<file path="config.mk">
export PLATFORM = asap7
export DESIGN_NAME = mem_port_arbiter_flat
export DESIGN_NICKNAME = d
export VERILOG_FILES = /design/src/rtl/mem_port_arbiter_if.sv /design/src/rtl/mem_port_arbiter.sv /design/src/flat_wrapper.sv
export SDC_FILE = /design/constraint.sdc
export NUM_CORES = 1
export LEC_CHECK = 0
export BUFFER_PORTS_ARGS = -buffer_cell BUFx2_ASAP7_75t_R
export CORE_MARGIN = 1
export CORE_UTILIZATION = 30
export CORNER = BC
export DETAILED_ROUTE_END_ITERATION = 8
export SETUP_SLACK_MARGIN = 30.0
export SYNTH_ARGS = -nofsm -noshare
export SYNTH_HDL_FRONTEND = slang
export SYNTH_SLANG_ARGS = --single-unit
</file>
<file path="constraint.sdc">
# times in ps, capacitances in fF
create_clock -name clk -period 525 [get_ports clk]
set_input_delay 26.25 -clock clk [delete_from_list [all_inputs] [get_ports clk]]
set_output_delay 26.25 -clock clk [all_outputs]
set_load 0.5 [all_outputs]
</file>
<file path="src/rtl/mem_port_arbiter_if.sv">
`default_nettype none
// ============================================================================
// Module   : mem_port_arbiter_if
// Purpose  : IF/MEM requester ports and shared memory bus of mem_port_arbiter.
// Revision : 1.0 - initial release
// ============================================================================
interface mem_port_arbiter_if #(
    parameter int ADDR_W = 32,
    parameter int DATA_W = 32
);
    logic                  if_req;
    logic [ADDR_W-1:0]     if_addr;
    logic [DATA_W-1:0]     if_rdata;
    logic                  if_stall;

    logic                  mem_req;
    logic                  mem_we;
    logic [DATA_W/8-1:0]   mem_be;
    logic [ADDR_W-1:0]     mem_addr;
    logic [DATA_W-1:0]     mem_wdata;
    logic [DATA_W-1:0]     mem_rdata;
    logic                  mem_stall;

    logic                  bus_req;
    logic                  bus_we;
    logic [DATA_W/8-1:0]   bus_be;
    logic [ADDR_W-1:0]     bus_addr;
    logic [DATA_W-1:0]     bus_wdata;
    logic [DATA_W-1:0]     bus_rdata;
    logic                  bus_ready;

    // Arbiter side
    modport slave (
        input  if_req, if_addr,
        output if_rdata, if_stall,
        input  mem_req, mem_we, mem_be, mem_addr, mem_wdata,
        output mem_rdata, mem_stall,
        output bus_req, bus_we, bus_be, bus_addr, bus_wdata,
        input  bus_rdata, bus_ready
    );

    // Pipeline stages plus memory side
    modport master (
        output if_req, if_addr,
        input  if_rdata, if_stall,
        output mem_req, mem_we, mem_be, mem_addr, mem_wdata,
        input  mem_rdata, mem_stall,
        input  bus_req, bus_we, bus_be, bus_addr, bus_wdata,
        output bus_rdata, bus_ready
    );
endinterface
`default_nettype wire

</file>
<file path="src/rtl/mem_port_arbiter.sv">
`default_nettype none
// ============================================================================
// Module   : mem_port_arbiter
// Purpose  : Shares one single-ported memory between IF (fetch) and MEM (lw/sw),
//            MEM has fixed priority. Optional MEM_ARB_PERF_CNT_EN adds counters.
// Revision : 1.0 - initial release
// ============================================================================
module mem_port_arbiter #(
    parameter int ADDR_W = 32,
    parameter int DATA_W = 32
`ifdef MEM_ARB_PERF_CNT_EN
    ,
    parameter int CNT_W  = 16
`endif
) (
    input  wire               clk,
    input  wire               rst_n,
    mem_port_arbiter_if.slave bus_if
`ifdef MEM_ARB_PERF_CNT_EN
    ,
    input  wire               perf_clr,
    output logic [CNT_W-1:0]  perf_if_wait,
    output logic [CNT_W-1:0]  perf_mem_wait,
    output logic [CNT_W-1:0]  perf_conflict
`endif
);
    localparam int BE_W = DATA_W / 8;

    localparam logic [1:0] c_IDLE     = 2'd0;
    localparam logic [1:0] c_IF_BUSY  = 2'd1;
    localparam logic [1:0] c_MEM_BUSY = 2'd2;

    logic [1:0]        r_state;
    logic              r_we;
    logic [BE_W-1:0]   r_be;
    logic [ADDR_W-1:0] r_addr;
    logic [DATA_W-1:0] r_wdata;

    logic              w_idle;
    logic              w_pick_mem;
    logic              w_pick_if;
    logic              w_grant_mem;
    logic              w_grant_if;
    logic              w_if_stall;
    logic              w_mem_stall;
    logic              w_cmd_we;
    logic [BE_W-1:0]   w_cmd_be;
    logic [ADDR_W-1:0] w_cmd_addr;
    logic [DATA_W-1:0] w_cmd_wdata;

    assign w_idle      = (r_state == c_IDLE);
    assign w_pick_mem  = bus_if.mem_req;
    assign w_pick_if   = !bus_if.mem_req && bus_if.if_req;
    assign w_grant_mem = rst_n && ((w_idle && w_pick_mem) || (r_state == c_MEM_BUSY));
    assign w_grant_if  = rst_n && ((w_idle && w_pick_if)  || (r_state == c_IF_BUSY));
    assign w_if_stall  = rst_n && bus_if.if_req  && !(w_grant_if  && bus_if.bus_ready);
    assign w_mem_stall = rst_n && bus_if.mem_req && !(w_grant_mem && bus_if.bus_ready);

    // Command of the IDLE-state winner; loads always read the full word.
    always_comb begin
        w_cmd_we    = 1'b0;
        w_cmd_be    = '0;
        w_cmd_addr  = '0;
        w_cmd_wdata = '0;
        if (w_pick_mem) begin
            w_cmd_we    = bus_if.mem_we;
            w_cmd_be    = bus_if.mem_we ? bus_if.mem_be : '1;
            w_cmd_addr  = bus_if.mem_addr;
            w_cmd_wdata = bus_if.mem_wdata;
        end else if (w_pick_if) begin
            w_cmd_be    = '1;
            w_cmd_addr  = bus_if.if_addr;
        end
    end

    always_comb begin
        bus_if.bus_req   = 1'b0;
        bus_if.bus_we    = 1'b0;
        bus_if.bus_be    = '0;
        bus_if.bus_addr  = '0;
        bus_if.bus_wdata = '0;
        if (rst_n) begin
            if (w_idle) begin
                bus_if.bus_req   = w_pick_mem || w_pick_if;
                bus_if.bus_we    = w_cmd_we;
                bus_if.bus_be    = w_cmd_be;
                bus_if.bus_addr  = w_cmd_addr;
                bus_if.bus_wdata = w_cmd_wdata;
            end else begin
                bus_if.bus_req   = 1'b1;
                bus_if.bus_we    = r_we;
                bus_if.bus_be    = r_be;
                bus_if.bus_addr  = r_addr;
                bus_if.bus_wdata = r_wdata;
            end
        end
    end

    assign bus_if.if_stall  = w_if_stall;
    assign bus_if.mem_stall = w_mem_stall;
    assign bus_if.if_rdata  = w_grant_if  ? bus_if.bus_rdata : '0;
    assign bus_if.mem_rdata = w_grant_mem ? bus_if.bus_rdata : '0;

    // A started transfer always runs to bus_ready, even if its requester withdraws.
    always_ff @(posedge clk or negedge rst_n) begin
        if (!rst_n) begin
            r_state <= c_IDLE;
            r_we    <= 1'b0;
            r_be    <= '0;
            r_addr  <= '0;
            r_wdata <= '0;
        end else begin
            case (r_state)
                c_IDLE: begin
                    if ((w_pick_mem || w_pick_if) && !bus_if.bus_ready) begin
                        r_we    <= w_cmd_we;
                        r_be    <= w_cmd_be;
                        r_addr  <= w_cmd_addr;
                        r_wdata <= w_cmd_wdata;
                        r_state <= w_pick_mem ? c_MEM_BUSY : c_IF_BUSY;
                    end
                end
                c_IF_BUSY, c_MEM_BUSY: begin
                    if (bus_if.bus_ready) begin
                        r_state <= c_IDLE;
                    end
                end
                default: r_state <= c_IDLE;
            endcase
        end
    end

`ifdef MEM_ARB_PERF_CNT_EN
    logic [CNT_W-1:0] r_if_wait;
    logic [CNT_W-1:0] r_mem_wait;
    logic [CNT_W-1:0] r_conflict;
    logic             w_conflict;

    assign w_conflict    = w_idle && bus_if.if_req && bus_if.mem_req;
    assign perf_if_wait  = r_if_wait;
    assign perf_mem_wait = r_mem_wait;
    assign perf_conflict = r_conflict;

    // Saturating counters; clear takes precedence over counting.
    always_ff @(posedge clk or negedge rst_n) begin
        if (!rst_n) begin
            r_if_wait  <= '0;
            r_mem_wait <= '0;
            r_conflict <= '0;
        end else if (perf_clr) begin
            r_if_wait  <= '0;
            r_mem_wait <= '0;
            r_conflict <= '0;
        end else begin
            if (w_if_stall && (r_if_wait != '1)) begin
                r_if_wait <= r_if_wait + CNT_W'(1);
            end
            if (w_mem_stall && (r_mem_wait != '1)) begin
                r_mem_wait <= r_mem_wait + CNT_W'(1);
            end
            if (w_conflict && (r_conflict != '1)) begin
                r_conflict <= r_conflict + CNT_W'(1);
            end
        end
    end
`endif

endmodule
`default_nettype wire

</file>
<file path="src/flat_wrapper.sv">
// flat-port wrapper written by rule: the top's interface ports become plain ports
module mem_port_arbiter_flat 
#(
    parameter int ADDR_W = 32,
    parameter int DATA_W = 32

)
  (clk, rst_n, bus_if_if_req, bus_if_if_addr, bus_if_if_rdata, bus_if_if_stall, bus_if_mem_req, bus_if_mem_we, bus_if_mem_be, bus_if_mem_addr, bus_if_mem_wdata, bus_if_mem_rdata, bus_if_mem_stall, bus_if_bus_req, bus_if_bus_we, bus_if_bus_be, bus_if_bus_addr, bus_if_bus_wdata, bus_if_bus_rdata, bus_if_bus_ready);
  mem_port_arbiter_if #(.ADDR_W(ADDR_W), .DATA_W(DATA_W)) bus_if_i ();
  input  wire clk;
  input  wire rst_n;
  input wire logic [$bits(bus_if_i.if_req)-1:0] bus_if_if_req;
  input wire logic [$bits(bus_if_i.if_addr)-1:0] bus_if_if_addr;
  output wire logic [$bits(bus_if_i.if_rdata)-1:0] bus_if_if_rdata;
  output wire logic [$bits(bus_if_i.if_stall)-1:0] bus_if_if_stall;
  input wire logic [$bits(bus_if_i.mem_req)-1:0] bus_if_mem_req;
  input wire logic [$bits(bus_if_i.mem_we)-1:0] bus_if_mem_we;
  input wire logic [$bits(bus_if_i.mem_be)-1:0] bus_if_mem_be;
  input wire logic [$bits(bus_if_i.mem_addr)-1:0] bus_if_mem_addr;
  input wire logic [$bits(bus_if_i.mem_wdata)-1:0] bus_if_mem_wdata;
  output wire logic [$bits(bus_if_i.mem_rdata)-1:0] bus_if_mem_rdata;
  output wire logic [$bits(bus_if_i.mem_stall)-1:0] bus_if_mem_stall;
  output wire logic [$bits(bus_if_i.bus_req)-1:0] bus_if_bus_req;
  output wire logic [$bits(bus_if_i.bus_we)-1:0] bus_if_bus_we;
  output wire logic [$bits(bus_if_i.bus_be)-1:0] bus_if_bus_be;
  output wire logic [$bits(bus_if_i.bus_addr)-1:0] bus_if_bus_addr;
  output wire logic [$bits(bus_if_i.bus_wdata)-1:0] bus_if_bus_wdata;
  input wire logic [$bits(bus_if_i.bus_rdata)-1:0] bus_if_bus_rdata;
  input wire logic [$bits(bus_if_i.bus_ready)-1:0] bus_if_bus_ready;
  assign bus_if_i.if_req = bus_if_if_req;
  assign bus_if_i.if_addr = bus_if_if_addr;
  assign bus_if_if_rdata = bus_if_i.if_rdata;
  assign bus_if_if_stall = bus_if_i.if_stall;
  assign bus_if_i.mem_req = bus_if_mem_req;
  assign bus_if_i.mem_we = bus_if_mem_we;
  assign bus_if_i.mem_be = bus_if_mem_be;
  assign bus_if_i.mem_addr = bus_if_mem_addr;
  assign bus_if_i.mem_wdata = bus_if_mem_wdata;
  assign bus_if_mem_rdata = bus_if_i.mem_rdata;
  assign bus_if_mem_stall = bus_if_i.mem_stall;
  assign bus_if_bus_req = bus_if_i.bus_req;
  assign bus_if_bus_we = bus_if_i.bus_we;
  assign bus_if_bus_be = bus_if_i.bus_be;
  assign bus_if_bus_addr = bus_if_i.bus_addr;
  assign bus_if_bus_wdata = bus_if_i.bus_wdata;
  assign bus_if_i.bus_rdata = bus_if_bus_rdata;
  assign bus_if_i.bus_ready = bus_if_bus_ready;
  mem_port_arbiter #(.ADDR_W(ADDR_W), .DATA_W(DATA_W)) u_core (.clk(clk), .rst_n(rst_n), .bus_if(bus_if_i));
endmodule
</file>
<file path="asap7_excerpts/config.mk">
# Excerpt of asap7/config.mk
# A value set with ?= is a default, which the design's own settings replace.
export DONT_USE_CELLS          = *x1p*_ASAP7* *xp*_ASAP7*
export DONT_USE_CELLS          += SDF* ICG*
export PLACE_DENSITY ?= 0.60
export MIN_ROUTING_LAYER       ?= M2
export MIN_CLK_ROUTING_LAYER   ?= M4
export MAX_ROUTING_LAYER       ?= M7
</file>
<file path="asap7_excerpts/tech.lef">
# Excerpt of asap7/lef/asap7_tech_1x_201209.lef
LAYER M1
  TYPE ROUTING ;
  DIRECTION VERTICAL ;
  PITCH 0.036 ;
  WIDTH 0.018 ;
END M1
LAYER M2
  TYPE ROUTING ;
  DIRECTION HORIZONTAL ;
  WIDTH 0.018 ;
  PITCH 0.045 0.036 ;
END M2
LAYER M3
  TYPE ROUTING ;
  DIRECTION VERTICAL ;
  PITCH 0.036 ;
  WIDTH 0.018 ;
END M3
LAYER M4
  TYPE ROUTING ;
  DIRECTION HORIZONTAL ;
  PITCH 0.048 ;
  WIDTH 0.024 ;
END M4
LAYER M5
  TYPE ROUTING ;
  DIRECTION VERTICAL ;
  PITCH 0.048 ;
  WIDTH 0.024 ;
END M5
LAYER M6
  TYPE ROUTING ;
  DIRECTION HORIZONTAL ;
  PITCH 0.064 ;
  WIDTH 0.032 ;
END M6
LAYER M7
  TYPE ROUTING ;
  DIRECTION VERTICAL ;
  PITCH 0.064 ;
  WIDTH 0.032 ;
  TYPE ROUTING ;
  DIRECTION VERTICAL ;
END M7
# Excerpt of asap7/lef/asap7sc7p5t_28_R_1x_220121a.lef
SITE asap7sc7p5t
  CLASS CORE ;
  SIZE 0.054 BY 0.270 ;
END asap7sc7p5t
</file>
<file path="asap7_excerpts/setRC.tcl">
# Excerpt of asap7/setRC.tcl
# kohm/um and fF/um, for estimates until the routed wires are extracted.
set_layer_rc -layer M2 -resistance 4.62311E-02 -capacitance 1.84542E-01
set_layer_rc -layer M3 -resistance 3.63251E-02 -capacitance 1.53955E-01
set_layer_rc -layer M4 -resistance 2.03083E-02 -capacitance 1.89434E-01
set_layer_rc -layer M5 -resistance 1.93005E-02 -capacitance 1.71593E-01
set_layer_rc -layer M6 -resistance 1.18619E-02 -capacitance 1.76146E-01
set_layer_rc -layer M7 -resistance 1.25311E-02 -capacitance 1.47030E-01
set_wire_rc -signal -resistance 3.23151E-02 -capacitance 1.73323E-01
set_wire_rc -clock -resistance 5.13971E-02 -capacitance 1.44549E-01
</file>
<file path="asap7_excerpts/cells.lib">
/* An excerpt, not the whole library; the values are those that the flow read. Cells: for some kinds
   of gate, the type with the most instances after synthesis (run 1). It also covers part of the
   worst setup path after synthesis (run 1). Delay tables are given for some arcs of that path.
   Where several tables fit an arc's edges, the slowest sets its delay; tables that set no delay on
   this path are left out. The other tables are samples, cut to their first index points. Units and
   nominal conditions, the same in each file, are given once. Everything else is left out. */
/* asap7/lib/NLDM/asap7sc7p5t_AO_RVT_FF_nldm_211120.lib.gz */
library (asap7sc7p5t_AO_RVT_FF_nldm_211120) {
  delay_model : table_lookup;
  capacitive_load_unit (1,ff);
  leakage_power_unit : "1pW";
  time_unit : "1ps";
  voltage_unit : "1V";
  nom_temperature : 0;
  nom_voltage : 0.77;
  operating_conditions (PVT_0P77V_0C) {
    process : 1;
    temperature : 0;
    voltage : 0.77;
  }
  power_lut_template (power_template_7x7_x1) {
    variable_1 : input_transition_time;
    variable_2 : total_output_net_capacitance;
  }
  cell (AO21x1_ASAP7_75t_R) {
    area : 0.08748;
    leakage_power () {
      value : 82.0151;
    }
    pin (Y) {
      direction : output;
      function : "(A1 * A2) + (B)";
      internal_power () {
        related_pin : "B";
        when : "(!A1 * !A2)";
        rise_power (power_template_7x7_x1) {
          index_1 ("5, 10");
          index_2 ("0.72, 1.44");
          values ( \
            "0.124563, 0.130423", \
            "0.118582, 0.123404" \
          );
        }
      }
    }
    pin (A1) {
      direction : input;
      capacitance : 0.620008;
    }
    pin (A2) {
      direction : input;
      capacitance : 0.634173;
    }
    pin (B) {
      direction : input;
      capacitance : 0.634463;
    }
  }
}
/* asap7/lib/NLDM/asap7sc7p5t_OA_RVT_FF_nldm_211120.lib.gz */
library (asap7sc7p5t_OA_RVT_FF_nldm_211120) {
  lu_table_template (delay_template_7x7_x1) {
    variable_1 : input_net_transition;
    variable_2 : total_output_net_capacitance;
  }
  power_lut_template (power_template_7x7_x1) {
    variable_1 : input_transition_time;
    variable_2 : total_output_net_capacitance;
  }
  cell (OA211x2_ASAP7_75t_R) {
    area : 0.11664;
    pin (Y) {
      direction : output;
      function : "(A1 * B * C) + (A2 * B * C)";
      timing () {
        related_pin : "C";
        timing_sense : positive_unate;
        timing_type : combinational;
        when : "(A1 * A2 * B)";
        cell_fall (delay_template_7x7_x1) {
          index_1 ("5, 10, 20, 40, 80, 160, 320");
          index_2 ("1.44, 2.88, 5.76, 11.52, 23.04, 46.08, 92.16");
          values ( \
            "27.1437, 30.0481, 34.6625, 42.3958, 56.3538, 83.3534, 137.074", \
            "28.6706, 31.5883, 36.2155, 43.9349, 57.895, 84.929, 138.605", \
            "31.9513, 34.8739, 39.486, 47.2416, 61.2327, 88.2592, 141.959", \
            "39.046, 41.9706, 46.5695, 54.2892, 68.2576, 95.2904, 148.977", \
            "51.105, 54.2167, 59.0118, 66.8086, 80.8461, 107.709, 161.442", \
            "68.6112, 72.0345, 77.2663, 85.5249, 99.8177, 126.838, 180.398", \
            "94.7547, 98.6063, 104.514, 113.382, 128.08, 155.176, 208.584" \
          );
        }
      }
    }
    pin (A1) {
      direction : input;
      capacitance : 0.541166;
    }
    pin (A2) {
      direction : input;
      capacitance : 0.570419;
    }
    pin (B) {
      direction : input;
      capacitance : 0.437017;
    }
    pin (C) {
      direction : input;
      capacitance : 0.447261;
    }
  }
  cell (OA21x2_ASAP7_75t_R) {
    area : 0.10206;
    leakage_power () {
      value : 118.393;
    }
    pin (Y) {
      direction : output;
      function : "(A1 * B) + (A2 * B)";
      internal_power () {
        related_pin : "B";
        when : "(!A1 * A2)";
        rise_power (power_template_7x7_x1) {
          index_1 ("5, 10, 20");
          index_2 ("1.44, 2.88, 5.76");
          values ( \
            "0.2211, 0.231332, 0.242734", \
            "0.215092, 0.224645, 0.236653", \
            "0.210249, 0.217085, 0.221296" \
          );
        }
      }
    }
    pin (A1) {
      direction : input;
      capacitance : 0.618357;
    }
    pin (A2) {
      direction : input;
      capacitance : 0.64849;
    }
    pin (B) {
      direction : input;
      capacitance : 0.636321;
    }
  }
}
/* asap7/lib/NLDM/asap7sc7p5t_SIMPLE_RVT_FF_nldm_211120.lib.gz */
library (asap7sc7p5t_SIMPLE_RVT_FF_nldm_250407) {
  lu_table_template (delay_template_7x7) {
    variable_1 : input_net_transition;
    variable_2 : total_output_net_capacitance;
  }
  cell (AND2x2_ASAP7_75t_R) {
    area : 0.08748;
    cell_leakage_power : 91.3895;
    leakage_power () {
      value : 91.3895;
    }
    pin (Y) {
      direction : output;
      function : "(A * B)";
    }
    pin (A) {
      direction : input;
      capacitance : 0.565527;
    }
    pin (B) {
      direction : input;
      capacitance : 0.577011;
    }
  }
  cell (NAND2x2_ASAP7_75t_R) {
    area : 0.1458;
    pin (Y) {
      direction : output;
      function : "(!A) + (!B)";
      timing () {
        related_pin : "B";
        timing_sense : negative_unate;
        timing_type : combinational;
        cell_rise (delay_template_7x7) {
          index_1 ("5, 10, 20, 40, 80, 160, 320");
          index_2 ("1.44, 2.88, 5.76, 11.52, 23.04, 46.08, 92.16");
          values ( \
            "6.34255, 8.44249, 12.4331, 20.1678, 35.4578, 65.9191, 126.773", \
            "7.92297, 10.0419, 14.0515, 21.8378, 37.182, 67.673, 128.519", \
            "10.1703, 12.9648, 17.418, 25.23, 40.6147, 71.1516, 132.055", \
            "13.4707, 17.103, 22.9483, 32.1045, 47.5638, 78.1597, 139.102", \
            "18.4065, 23.1983, 30.8732, 42.9056, 61.3501, 92.3147, 153.208", \
            "26.0384, 32.2279, 42.4121, 58.3301, 82.613, 119.963, 181.664", \
            "38.362, 46.5426, 59.8287, 80.7345, 113.105, 162.384, 237.035" \
          );
        }
      }
    }
    pin (A) {
      direction : input;
      capacitance : 2.09909;
    }
    pin (B) {
      direction : input;
      capacitance : 2.22176;
    }
  }
}
</file>
Cells and area after synthesis (run 1), for the excerpt's cell types
instances and area
  cell                           number  area (µm²)
  AO21x1                         131     11.460
  OA21x2                         97      9.900
  AND2x2                         97      8.486
  OA211x2                        41      4.782
  NAND2x2                        1       0.146
  types not in the excerpt (15)  309     44.834
  total                          676     79.607

Cell delays on the worst setup path before layout (run 1)
OpenSTA, ideal clock, no wires.

launch
  kind = reg2reg
  launch clock arrival = 0.0 ps

arc by arc
  cell         pins     edges       input slew (ps)  fanout  load capacitance (fF)  cell delay (ps)
  DFFASRHQNx1  CLK->QN  rise->fall  0.0              7       4.27                   49.9
  OA211x2      C->Y     fall->fall  33.4             1       1.33                   36.5
  BUFx6f       A->Y     fall->fall  11.1             6       5.22                   15.0
  NAND2x2      B->Y     fall->rise  7.9              6       4.33                   11.4
  BUFx6f       A->Y     rise->rise  24.5             10      8.31                   19.1
  BUFx12f      A->Y     rise->rise  12.1             10      6.48                   14.1
  OA21x2       A2->Y    rise->rise  7.5              1       0.62                   14.5

at the end point
  arrival = 160.4 ps
  data required time = 510.4 ps
  path slack = 350.0 ps

==> results of run 1 <==
[worst max-delay path by stage]
| stage | from | to | cells past startpoint |
|---|---|---|---|
| after global routing | u_core.r_state[1] | bus_if_bus_addr[6] | 5 |
| after detailed placement | bus_if_mem_req | u_core.r_wdata[18] | 5 |
| after floorplan | u_core.r_state[0] | u_core.r_addr[0] | 6 |
| final | u_core.r_state[1] | bus_if_bus_addr[2] | 5 |
| after CTS | u_core.r_state[1] | bus_if_bus_addr[26] | 6 |
| after global placement | bus_if_mem_req | u_core.r_wdata[21] | 5 |
[layout make-up]
cell class              count  area share (%)
tie cells                  71            2.95
inverters                  77            3.22
repair buffers            312            21.8
flip-flops and latches     71            25.6
clock buffers              15            1.84
clock inverters             1          0.0693
multi-input cells         451            41.2
well taps                 120            3.33
[layer usage]
metal	GRT usage [%]	vias up	share of wire, %	routed length [microns]
M5	3.06	0	5.3	124
M7	0	-	0	0
M6	0	0	0	0
M4	3.14	142	10	233
M1	-	2902	-	-
M3	15.3	517	47	1090
M2	18.3	4027	38	879
[placed cells by master (no fill, tap or decap), drive strengths merged]
master,instances
AND2,97
AND3,2
AND4,65
AND5,4
AO21,131
AOI21,4
BUF,327
DFFASRHQN,71
INV,78
NAND2,5
OA21,97
OA211,41
OR2,1
OR3,4
TIEHI,71
[power groups by stage]
stage               clock [mW]  sequential, mW  combinational (mW)
finish                   0.168           0.232               0.302
global route             0.176           0.234               0.317
CTS                      0.171           0.233               0.302
detailed placement           0           0.237               0.296
global placement             0           0.237               0.296
floorplan                    0           0.236               0.222
[registers in the layout (all words and copies together), names as in the netlist]
| name | cells |
|---|---|
| u_core.r_wdata | 32 |
| u_core.r_addr | 32 |
| u_core.r_be | 4 |
| u_core.r_state | 2 |
| u_core.r_we | 1 |
[worst register-to-register path: cells and delay by family, from the launching register on]
family | cells | stage delay [ps]
DFF | 1 | 60
AOI/OAI and AO/OA | 2 | 130
buffers and inverters | 1 | 53
and+or+nand+nor | 1 | 60
[cells by family after synthesis]
family                 after synthesis  share of synthesized area, %
buffers and inverters              153                          11.7
DFF                                 71                          33.8
AOI/OAI and AO/OA                  273                          33.4
other                                1                        0.0549
and+or+nand+nor                    178                          21.0
[timing repair]
| item | in CTS | in global routing |
|---|---|---|
| hold buffers | 29 | 2 |
| endpoints found under the hold margin | 53 | 2 |
| setup buffers | 0 | 0 |
==> flow_summary.toml, run 1 <==
[outcome]
status = "finished with violations"
violations = "hold timing"

[worst_setup_path]
max_stage_delay_ps = 89
critical_path_buf_inv_count = 2
slowest_stage = "AND2x2"
cp_max_fo = 87
regToRegSetupSlack_ps = 209
required_ps = 499
rr_worst_depth = 4
arrival_ps = 333
critical_path_class = "register to output pin"
r2r_start = "u_core.r_state[0]"
cp_common_cell = "OA21x2"
rr_endpoint = "u_core.r_wdata[13]"
end_kind = "output pin"
cp-start-kind = "register"
critical_path.cell_chain = "BUFx3 > AND2x2 > OA21x2 > OA21x2 > BUFx2"
critPathTopFamily = "simple AND/OR/NAND/NOR gates"

[sta]
min_period_ps = 359
worst_pin_slew_ps = 267
rsz0062_at_grt = "no"
finalCritPeriodShare_pct = 68.3
finClkSkew_ps = 1.99
holdWs_ps = -0.781
worst_slack_ps = 166
max_freq_ghz = 2.79
slew_violations = 0
setup_viol = 0
slew-limit-headroom_pct = 16.4
finalHoldViolations = 1
setup-tns-final_ps = 0

[yosys]
synth_area_sq_um = 79.6
ys_ff_latch = 71
avgSynthCellArea_sq_um = 0.118
yosys.area.top_type = "DFFASRHQNx1"
ys_seq_area_share_pct = 33.8
ys_types = 20
synth_common_cells = "AO21x1, AND2x2, OA21x2"
yosysMostFrequentCell = "AO21x1"
yosys.area.top_type_share_pct = 33.8
synth_area_leaders = "DFFASRHQNx1, AO21x1, OA21x2"
ys_async_sr_fraction_pct = 100
syn_inst = 676
yosys_warnings = 1
ys.flop_type = "DFFASRHQNx1"

[power]
power.internal_mw = 0.480
p_leak_nw = 56.7
powerDensity_nw_per_um2 = 6680
finalPower_mw = 0.703
vdd_ir_drop_max_uv = 2010
p_clk_share_pct = 23.9
switching_share_pct = 31.8
seqPwrFrac_pct = 33.1
p_sw_mw = 0.223
combPwrFrac_pct = 43.0

[floorplanning]
core_sq_um = 263
io_pins = 274
dieArea_sq_um = 334
start_util_pct = 30.2
row_count = 60
die_y_microns = 18.3
die_w_microns = 18.3

[clock_tree]
cts_tree = "done"
clock_path_buffers = 2
cts_resized = 0
clock_sink_count = 71
clk_pin_slew_ps = 18
insertion_delay_ps = 46
root_buffer = "BUFx4"
cts.htree.levels = 3
numCtsBuffers = 9

[layout]
n_fill_cell = 1402
finalInstanceArea_sq_um = 105
multiInputGateArea_sq_um = 43.4
diodes = 0
nets = 1131
syn2layout_area_growth_pct = 32.2
final_util_pct = 40.0
drive_gt1_share_pct = 56.8
finalNonFillerCells = 1118
seqCellArea_sq_um = 26.9

[global_routing]
grt_pass1_vias = 6825
grt_first_pass_wirelength_mm = 3.60
grt_max_degree = 88
track_usage_pct = 8.08
grt_overflow_total = 0

[place]
gp_congestion = 0.542
dpl_cell_area_sq_um = 101
dp_cells = 1071
place_ws_ps = 203
port_buffers = 273
hpwl_mm = 1.61

[drt]
drt_iter0_drc = 265
ant_nets = 0
vias_per_cell = 6.79
drc_errors = 0
wire_per_inst_microns = 2.08
drt_wl_total_mm = 2.33
dr.pass1.iters = 4
vias = 7588

[run]
max_cap_violations = 0

[worst_hold_path]
hold_path.class = "input pin to async pin"
Note: power is estimated with default switching activity, not from simulation.
==> run 2, diff against run 1 <==
==> constraint.sdc (replaced) <==
# times in ps, capacitances in fF
create_clock -name clk -period 310 [get_ports clk]
set_input_delay 15.5 -clock clk [delete_from_list [all_inputs] [get_ports clk]]
set_output_delay 15.5 -clock clk [all_outputs]
set_load 0.5 [all_outputs]
==> run 2 against run 1 <==
Against the previous run:
- largest power group unchanged
- critical endpoint is now bus_if_bus_addr[28]
- sequential share of layout area is 0.61 points lower
- utilization is 0.97 points higher
- the run now ends clean
- non-clock buffer count is 28 higher
- combinational power is 72% higher
- largest cell class unchanged
- clock skew is 0.071 ps higher
==> flow_summary.toml, run 2 (synthesis results as in run 1) <==
[outcome]
status = "finished clean"

[worst_setup_path]
arrival_ps = 250
crit_path_start = "u_core.r_state[0]"
cp_max_fo = 32
required_ps = 295
cp-start-kind = "register"
r2r_start = "u_core.r_state[0]"
end_kind = "output pin"
critical_path_class = "register to output pin"

[clock_tree]
cts_tree = "done"
clock_sink_count = 71
numCtsBuffers = 9
cts.htree.levels = 3
clock_path_buffers = 2
root_buffer = "BUFx4"
cts_setup_buffers = 0
insertion_delay_ps = 46
clk_pin_slew_ps = 17

[worst_hold_path]
hp-start = "bus_if_mem_wdata[4]"
hold_path.class = "input pin to register"

[power]
vdd_ir_drop_max_uv = 2780
powerDensity_nw_per_um2 = 11100
p_leak_nw = 58.6

[sta]
setup_viol = 0
worst_slack_ps = 44.3
slew-limit-headroom_pct = 61.4
slew_violations = 0
min_period_ps = 266
finalHoldViolations = 0
rsz0062_at_grt = "no"
finalCritPeriodShare_pct = 85.7
max_freq_ghz = 3.76
setup-tns-final_ps = 0
finClkSkew_ps = 2.06
worst_pin_slew_ps = 124

[layout]
syn2layout_area_growth_pct = 35.4
diodes = 0
mostFrequentLayoutCells = "BUFx2, AO21x1, AND2x2, OA21x2, INVx1"
n_fill_cell = 1434
top_regs = "u_core.r_addr (32), u_core.r_wdata (32), u_core.r_be (4)"
mostFrequentLayoutCell = "BUFx2"
drive_gt1_share_pct = 58.0
nets = 1160

[run]
max_cap_violations = 0

[global_routing]
track_usage_pct = 8.39
grt_pass1_vias = 7071
grt_overflow_total = 0
grt_first_pass_wirelength_mm = 3.71
grt_max_degree = 71

[drt]
drc_errors = 0
vias_per_cell = 6.81
m2Wirelength_microns = 952
wl_m3_mm = 1.16
wire_per_inst_microns = 2.13
wl_m4_microns = 199
ant_nets = 0
dr.pass1.iters = 4
vias = 7815
drt_iter0_drc = 233
drt_wl_total_mm = 2.44

[floorplanning]
dieArea_sq_um = 334
start_util_pct = 30.2
io_pins = 274
core_sq_um = 263
row_count = 60
die_w_microns = 18.3
die_y_microns = 18.3

[place]
port_buffers = 273
gp_congestion = 0.551
place_ws_ps = 90.5
hpwl_mm = 1.73
## run 2: report_power, final
group,switching [mW],internal (mW)
logic,0.235,0.283
clock network,0.125,0.158
registers,0.0219,0.373
## run 2: metrics by stage
step / cells / instance area, sq um / util (%) / total power, mW / hold slack (ps)
final: 1147 / 108 / 40.9 / 1.20 / 2.30
after floorplan: 746 / 82.7 / - / 0.775 / -1.40
after global placement: 1082 / 102 / 38.8 / 0.907 / 27.9
after global routing: 1147 / 108 / 40.9 / 1.24 / -0.0344
after CTS: 1139 / 107 / 40.7 / 1.20 / 0.0430
after detailed placement: 1082 / 102 / 38.8 / 0.907 / 28.7
## run 2: layout make-up
| class | count | area, sq um | share of cell area [%] |
|---|---|---|---|
| Tie cell | 71 | 3.11 | 2.88 |
| Sequential cell | 71 | 26.9 | 25.0 |
| Tap cell | 120 | 3.50 | 3.25 |
| Inverter | 77 | 3.38 | 3.14 |
| Multi-Input combinational cell | 452 | 43.5 | 40.3 |
| Timing Repair Buffer | 340 | 25.4 | 23.6 |
| Clock inverter | 1 | 0.0729 | 0.0676 |
| Clock buffer | 15 | 1.94 | 1.80 |
## run 2: per-layer routing
metal | GRT usage (%) | up-vias | part of all wire, %
M1 | - | 2963 | -
M2 | 19.2 | 4223 | 39
M3 | 16.2 | 491 | 47
M4 | 2.69 | 138 | 8.1
M5 | 3.07 | 0 | 5.4
M6 | 0 | 0 | 0
M7 | 0 | - | 0
## run 2: critical path: stages, from the launching register on
cell and delay, ps:
DFFASRHQNx1 64, AND2x2 48, BUFx6f 32, OA21x2 22, OA21x2 16, BUFx2 13
## run 2: final timing paths
kind	to	slack, ps	cells after the start
worst min-delay path	u_core.r_wdata[4]	2	4
worst max-delay path	bus_if_bus_addr[28]	44	5
max in group asynchronous	u_core.r_addr[11]	253	3
min in group asynchronous	u_core.r_wdata[14]	10	3
worst max register to register	u_core.r_wdata[26]	99	4
worst min register to register	u_core.r_be[3]	40	1
## run 2: timing repair
| action | 4_1_cts | 5_1_grt |
|---|---|---|
| hold endpoints to repair | 52 | 7 |
| resized for setup | 0 | 1 |
| hold buffers | 41 | 7 |
| setup endpoints to repair | 0 | 18 |
==> run 3, diff against run 2 <==
--- a/config.mk
+++ b/config.mk
@@ -10,6 +10,7 @@
 export CORE_UTILIZATION = 30
 export CORNER = BC
 export DETAILED_ROUTE_END_ITERATION = 8
+export REMOVE_ABC_BUFFERS = 1
 export SETUP_SLACK_MARGIN = 30.0
 export SYNTH_ARGS = -nofsm -noshare
 export SYNTH_HDL_FRONTEND = slang
==> run 3 against run 2 <==
Against the previous run:
- hold slack better by 1.1 ps
- clock power down 18%
- power decreased by 4.0%
- global-route usage grew 0.10 points
==> flow_summary.toml, run 3 (synthesis results as in run 1) <==
[worst_hold_path]
hold_path.class = "input pin to register"

[power]
vdd_ir_drop_max_uv = 2510
finalPower_mw = 1.15
powerDensity_nw_per_um2 = 10600
p_leak_nw = 58.7

[clock_tree]
clock_sink_count = 71
clock_path_buffers = 2
clk_pin_slew_ps = 19
cts_tree = "done"
root_buffer = "BUFx4"
insertion_delay_ps = 47
cts.htree.levels = 3
numCtsBuffers = 9
cts_resized = 0

[sta]
setup_viol = 0
finalHoldViolations = 0
worst_pin_slew_ps = 192
finClkSkew_ps = 3.25
slew-limit-headroom_pct = 39.9
slew_violations = 0
rsz0062_at_grt = "yes"
holdWs_ps = 3.43
min_period_ps = 275
max_freq_ghz = 3.64
worst_slack_ps = 35.2
finalCritPeriodShare_pct = 88.6

[floorplanning]
dieArea_sq_um = 334
row_count = 60
start_util_pct = 30.2
io_pins = 274
core_sq_um = 263
die_y_microns = 18.3
die_w_microns = 18.3

[layout]
nets = 1174
diodes = 0
top_regs = "u_core.r_addr (32), u_core.r_wdata (32), u_core.r_be (4)"
drive_gt1_share_pct = 58.6
mostFrequentLayoutCell = "BUFx2"
syn2layout_area_growth_pct = 36.2
mostFrequentLayoutCells = "BUFx2, AO21x1, AND2x2, OA21x2, INVx1"
finalInstanceArea_sq_um = 108
finalNonFillerCells = 1161

[worst_setup_path]
cp-start-kind = "register"
end_kind = "output pin"
required_ps = 295
arrival_ps = 259
critical_path_class = "register to output pin"
cp_max_fo = 41

[place]
port_buffers = 273
dpl_cell_area_sq_um = 102
place_ws_ps = 92.2
gp_congestion = 0.554
hpwl_mm = 1.69
dp_cells = 1079

[global_routing]
grt_pass1_vias = 7181
track_usage_pct = 8.49
grt_first_pass_wirelength_mm = 3.74
grt_overflow_total = 0
grt_max_degree = 75

[run]
max_cap_violations = 0

[outcome]
status = "finished clean"

[drt]
ant_nets = 0
drt_wl_total_mm = 2.42
wire_per_inst_microns = 2.08
vias = 7659
drc_errors = 0
drt_iter0_drc = 241
vias_per_cell = 6.60
dr.pass1.iters = 4
==> run 3: changes by cell type in the layout (fill, tap and decap cells not counted) <==
cell / before / now
BUFx12: 3 / 0
BUFx2: 322 / 339
BUFx3: 14 / 9
BUFx4: 10 / 9
BUFx6f: 5 / 8
INVx3: 1 / 3
INVx4: 0 / 2
OA211x2: 42 / 41
==> run 3: worst paths after layout <==
kind	start	endpoint	slack [ps]	cells after the start
max in group asynchronous	rst_n	u_core.r_addr[27]	254	3
min in group asynchronous	rst_n	u_core.r_addr[16]	4	3
worst min-delay path	bus_if_mem_wdata[6]	u_core.r_wdata[6]	3	4
worst min register to register	u_core.r_be[2]	u_core.r_be[2]	39	1
worst max-delay path	u_core.r_state[0]	bus_if_bus_addr[1]	35	5
worst max register to register	u_core.r_state[0]	u_core.r_wdata[24]	102	4
==> run 3: per-layer routing <==
layer	vias to the layer above	wire length, microns	global-route usage (%)
M1	2988	-	-
M2	4044	975	19.7
M3	433	1090	15.4
M4	194	186	2.91
M5	0	169	4.06
M6	0	0	0
M7	-	0	0
==> run 3: where the power goes <==
part           leakage, nW  internal, mW  switching, mW
clock                 1.16        0.0968          0.135
sequential            8.25         0.373         0.0207
combinational         49.3         0.288          0.235
==> run 3: what timing repair did <==
item / CTS / global route
setup buffers: 0 / 0
hold endpoints to repair: 47 / 1
endpoints found under the setup margin: 0 / 31
hold buffers: 65 / 1
==> run 3: final cells by class <==
cell class	instances	area (sq um)
inverters	77	3.38
clock inverters	5	0.394
flip-flops and latches	71	26.9
clock buffers	11	1.17
well taps	120	3.50
tie cells	71	3.11
fillers	1450	155
multi-input cells	451	43.4
repair buffers	355	26.6
==> run 3: critical path, stage by stage (launching register included) <==
cell         delay (ps)
DFFASRHQNx1          61
AND2x2               42
BUFx6f               26
OA21x2               31
OA21x2               13
BUFx2                13
==> run 3: stage by stage <==
step	util, %	setup TNS [ps]
after floorplan	-	-2100
after CTS	41.1	0
after detailed placement	38.8	0
final	41.2	0
after global placement	38.8	0
after global routing	41.2	0
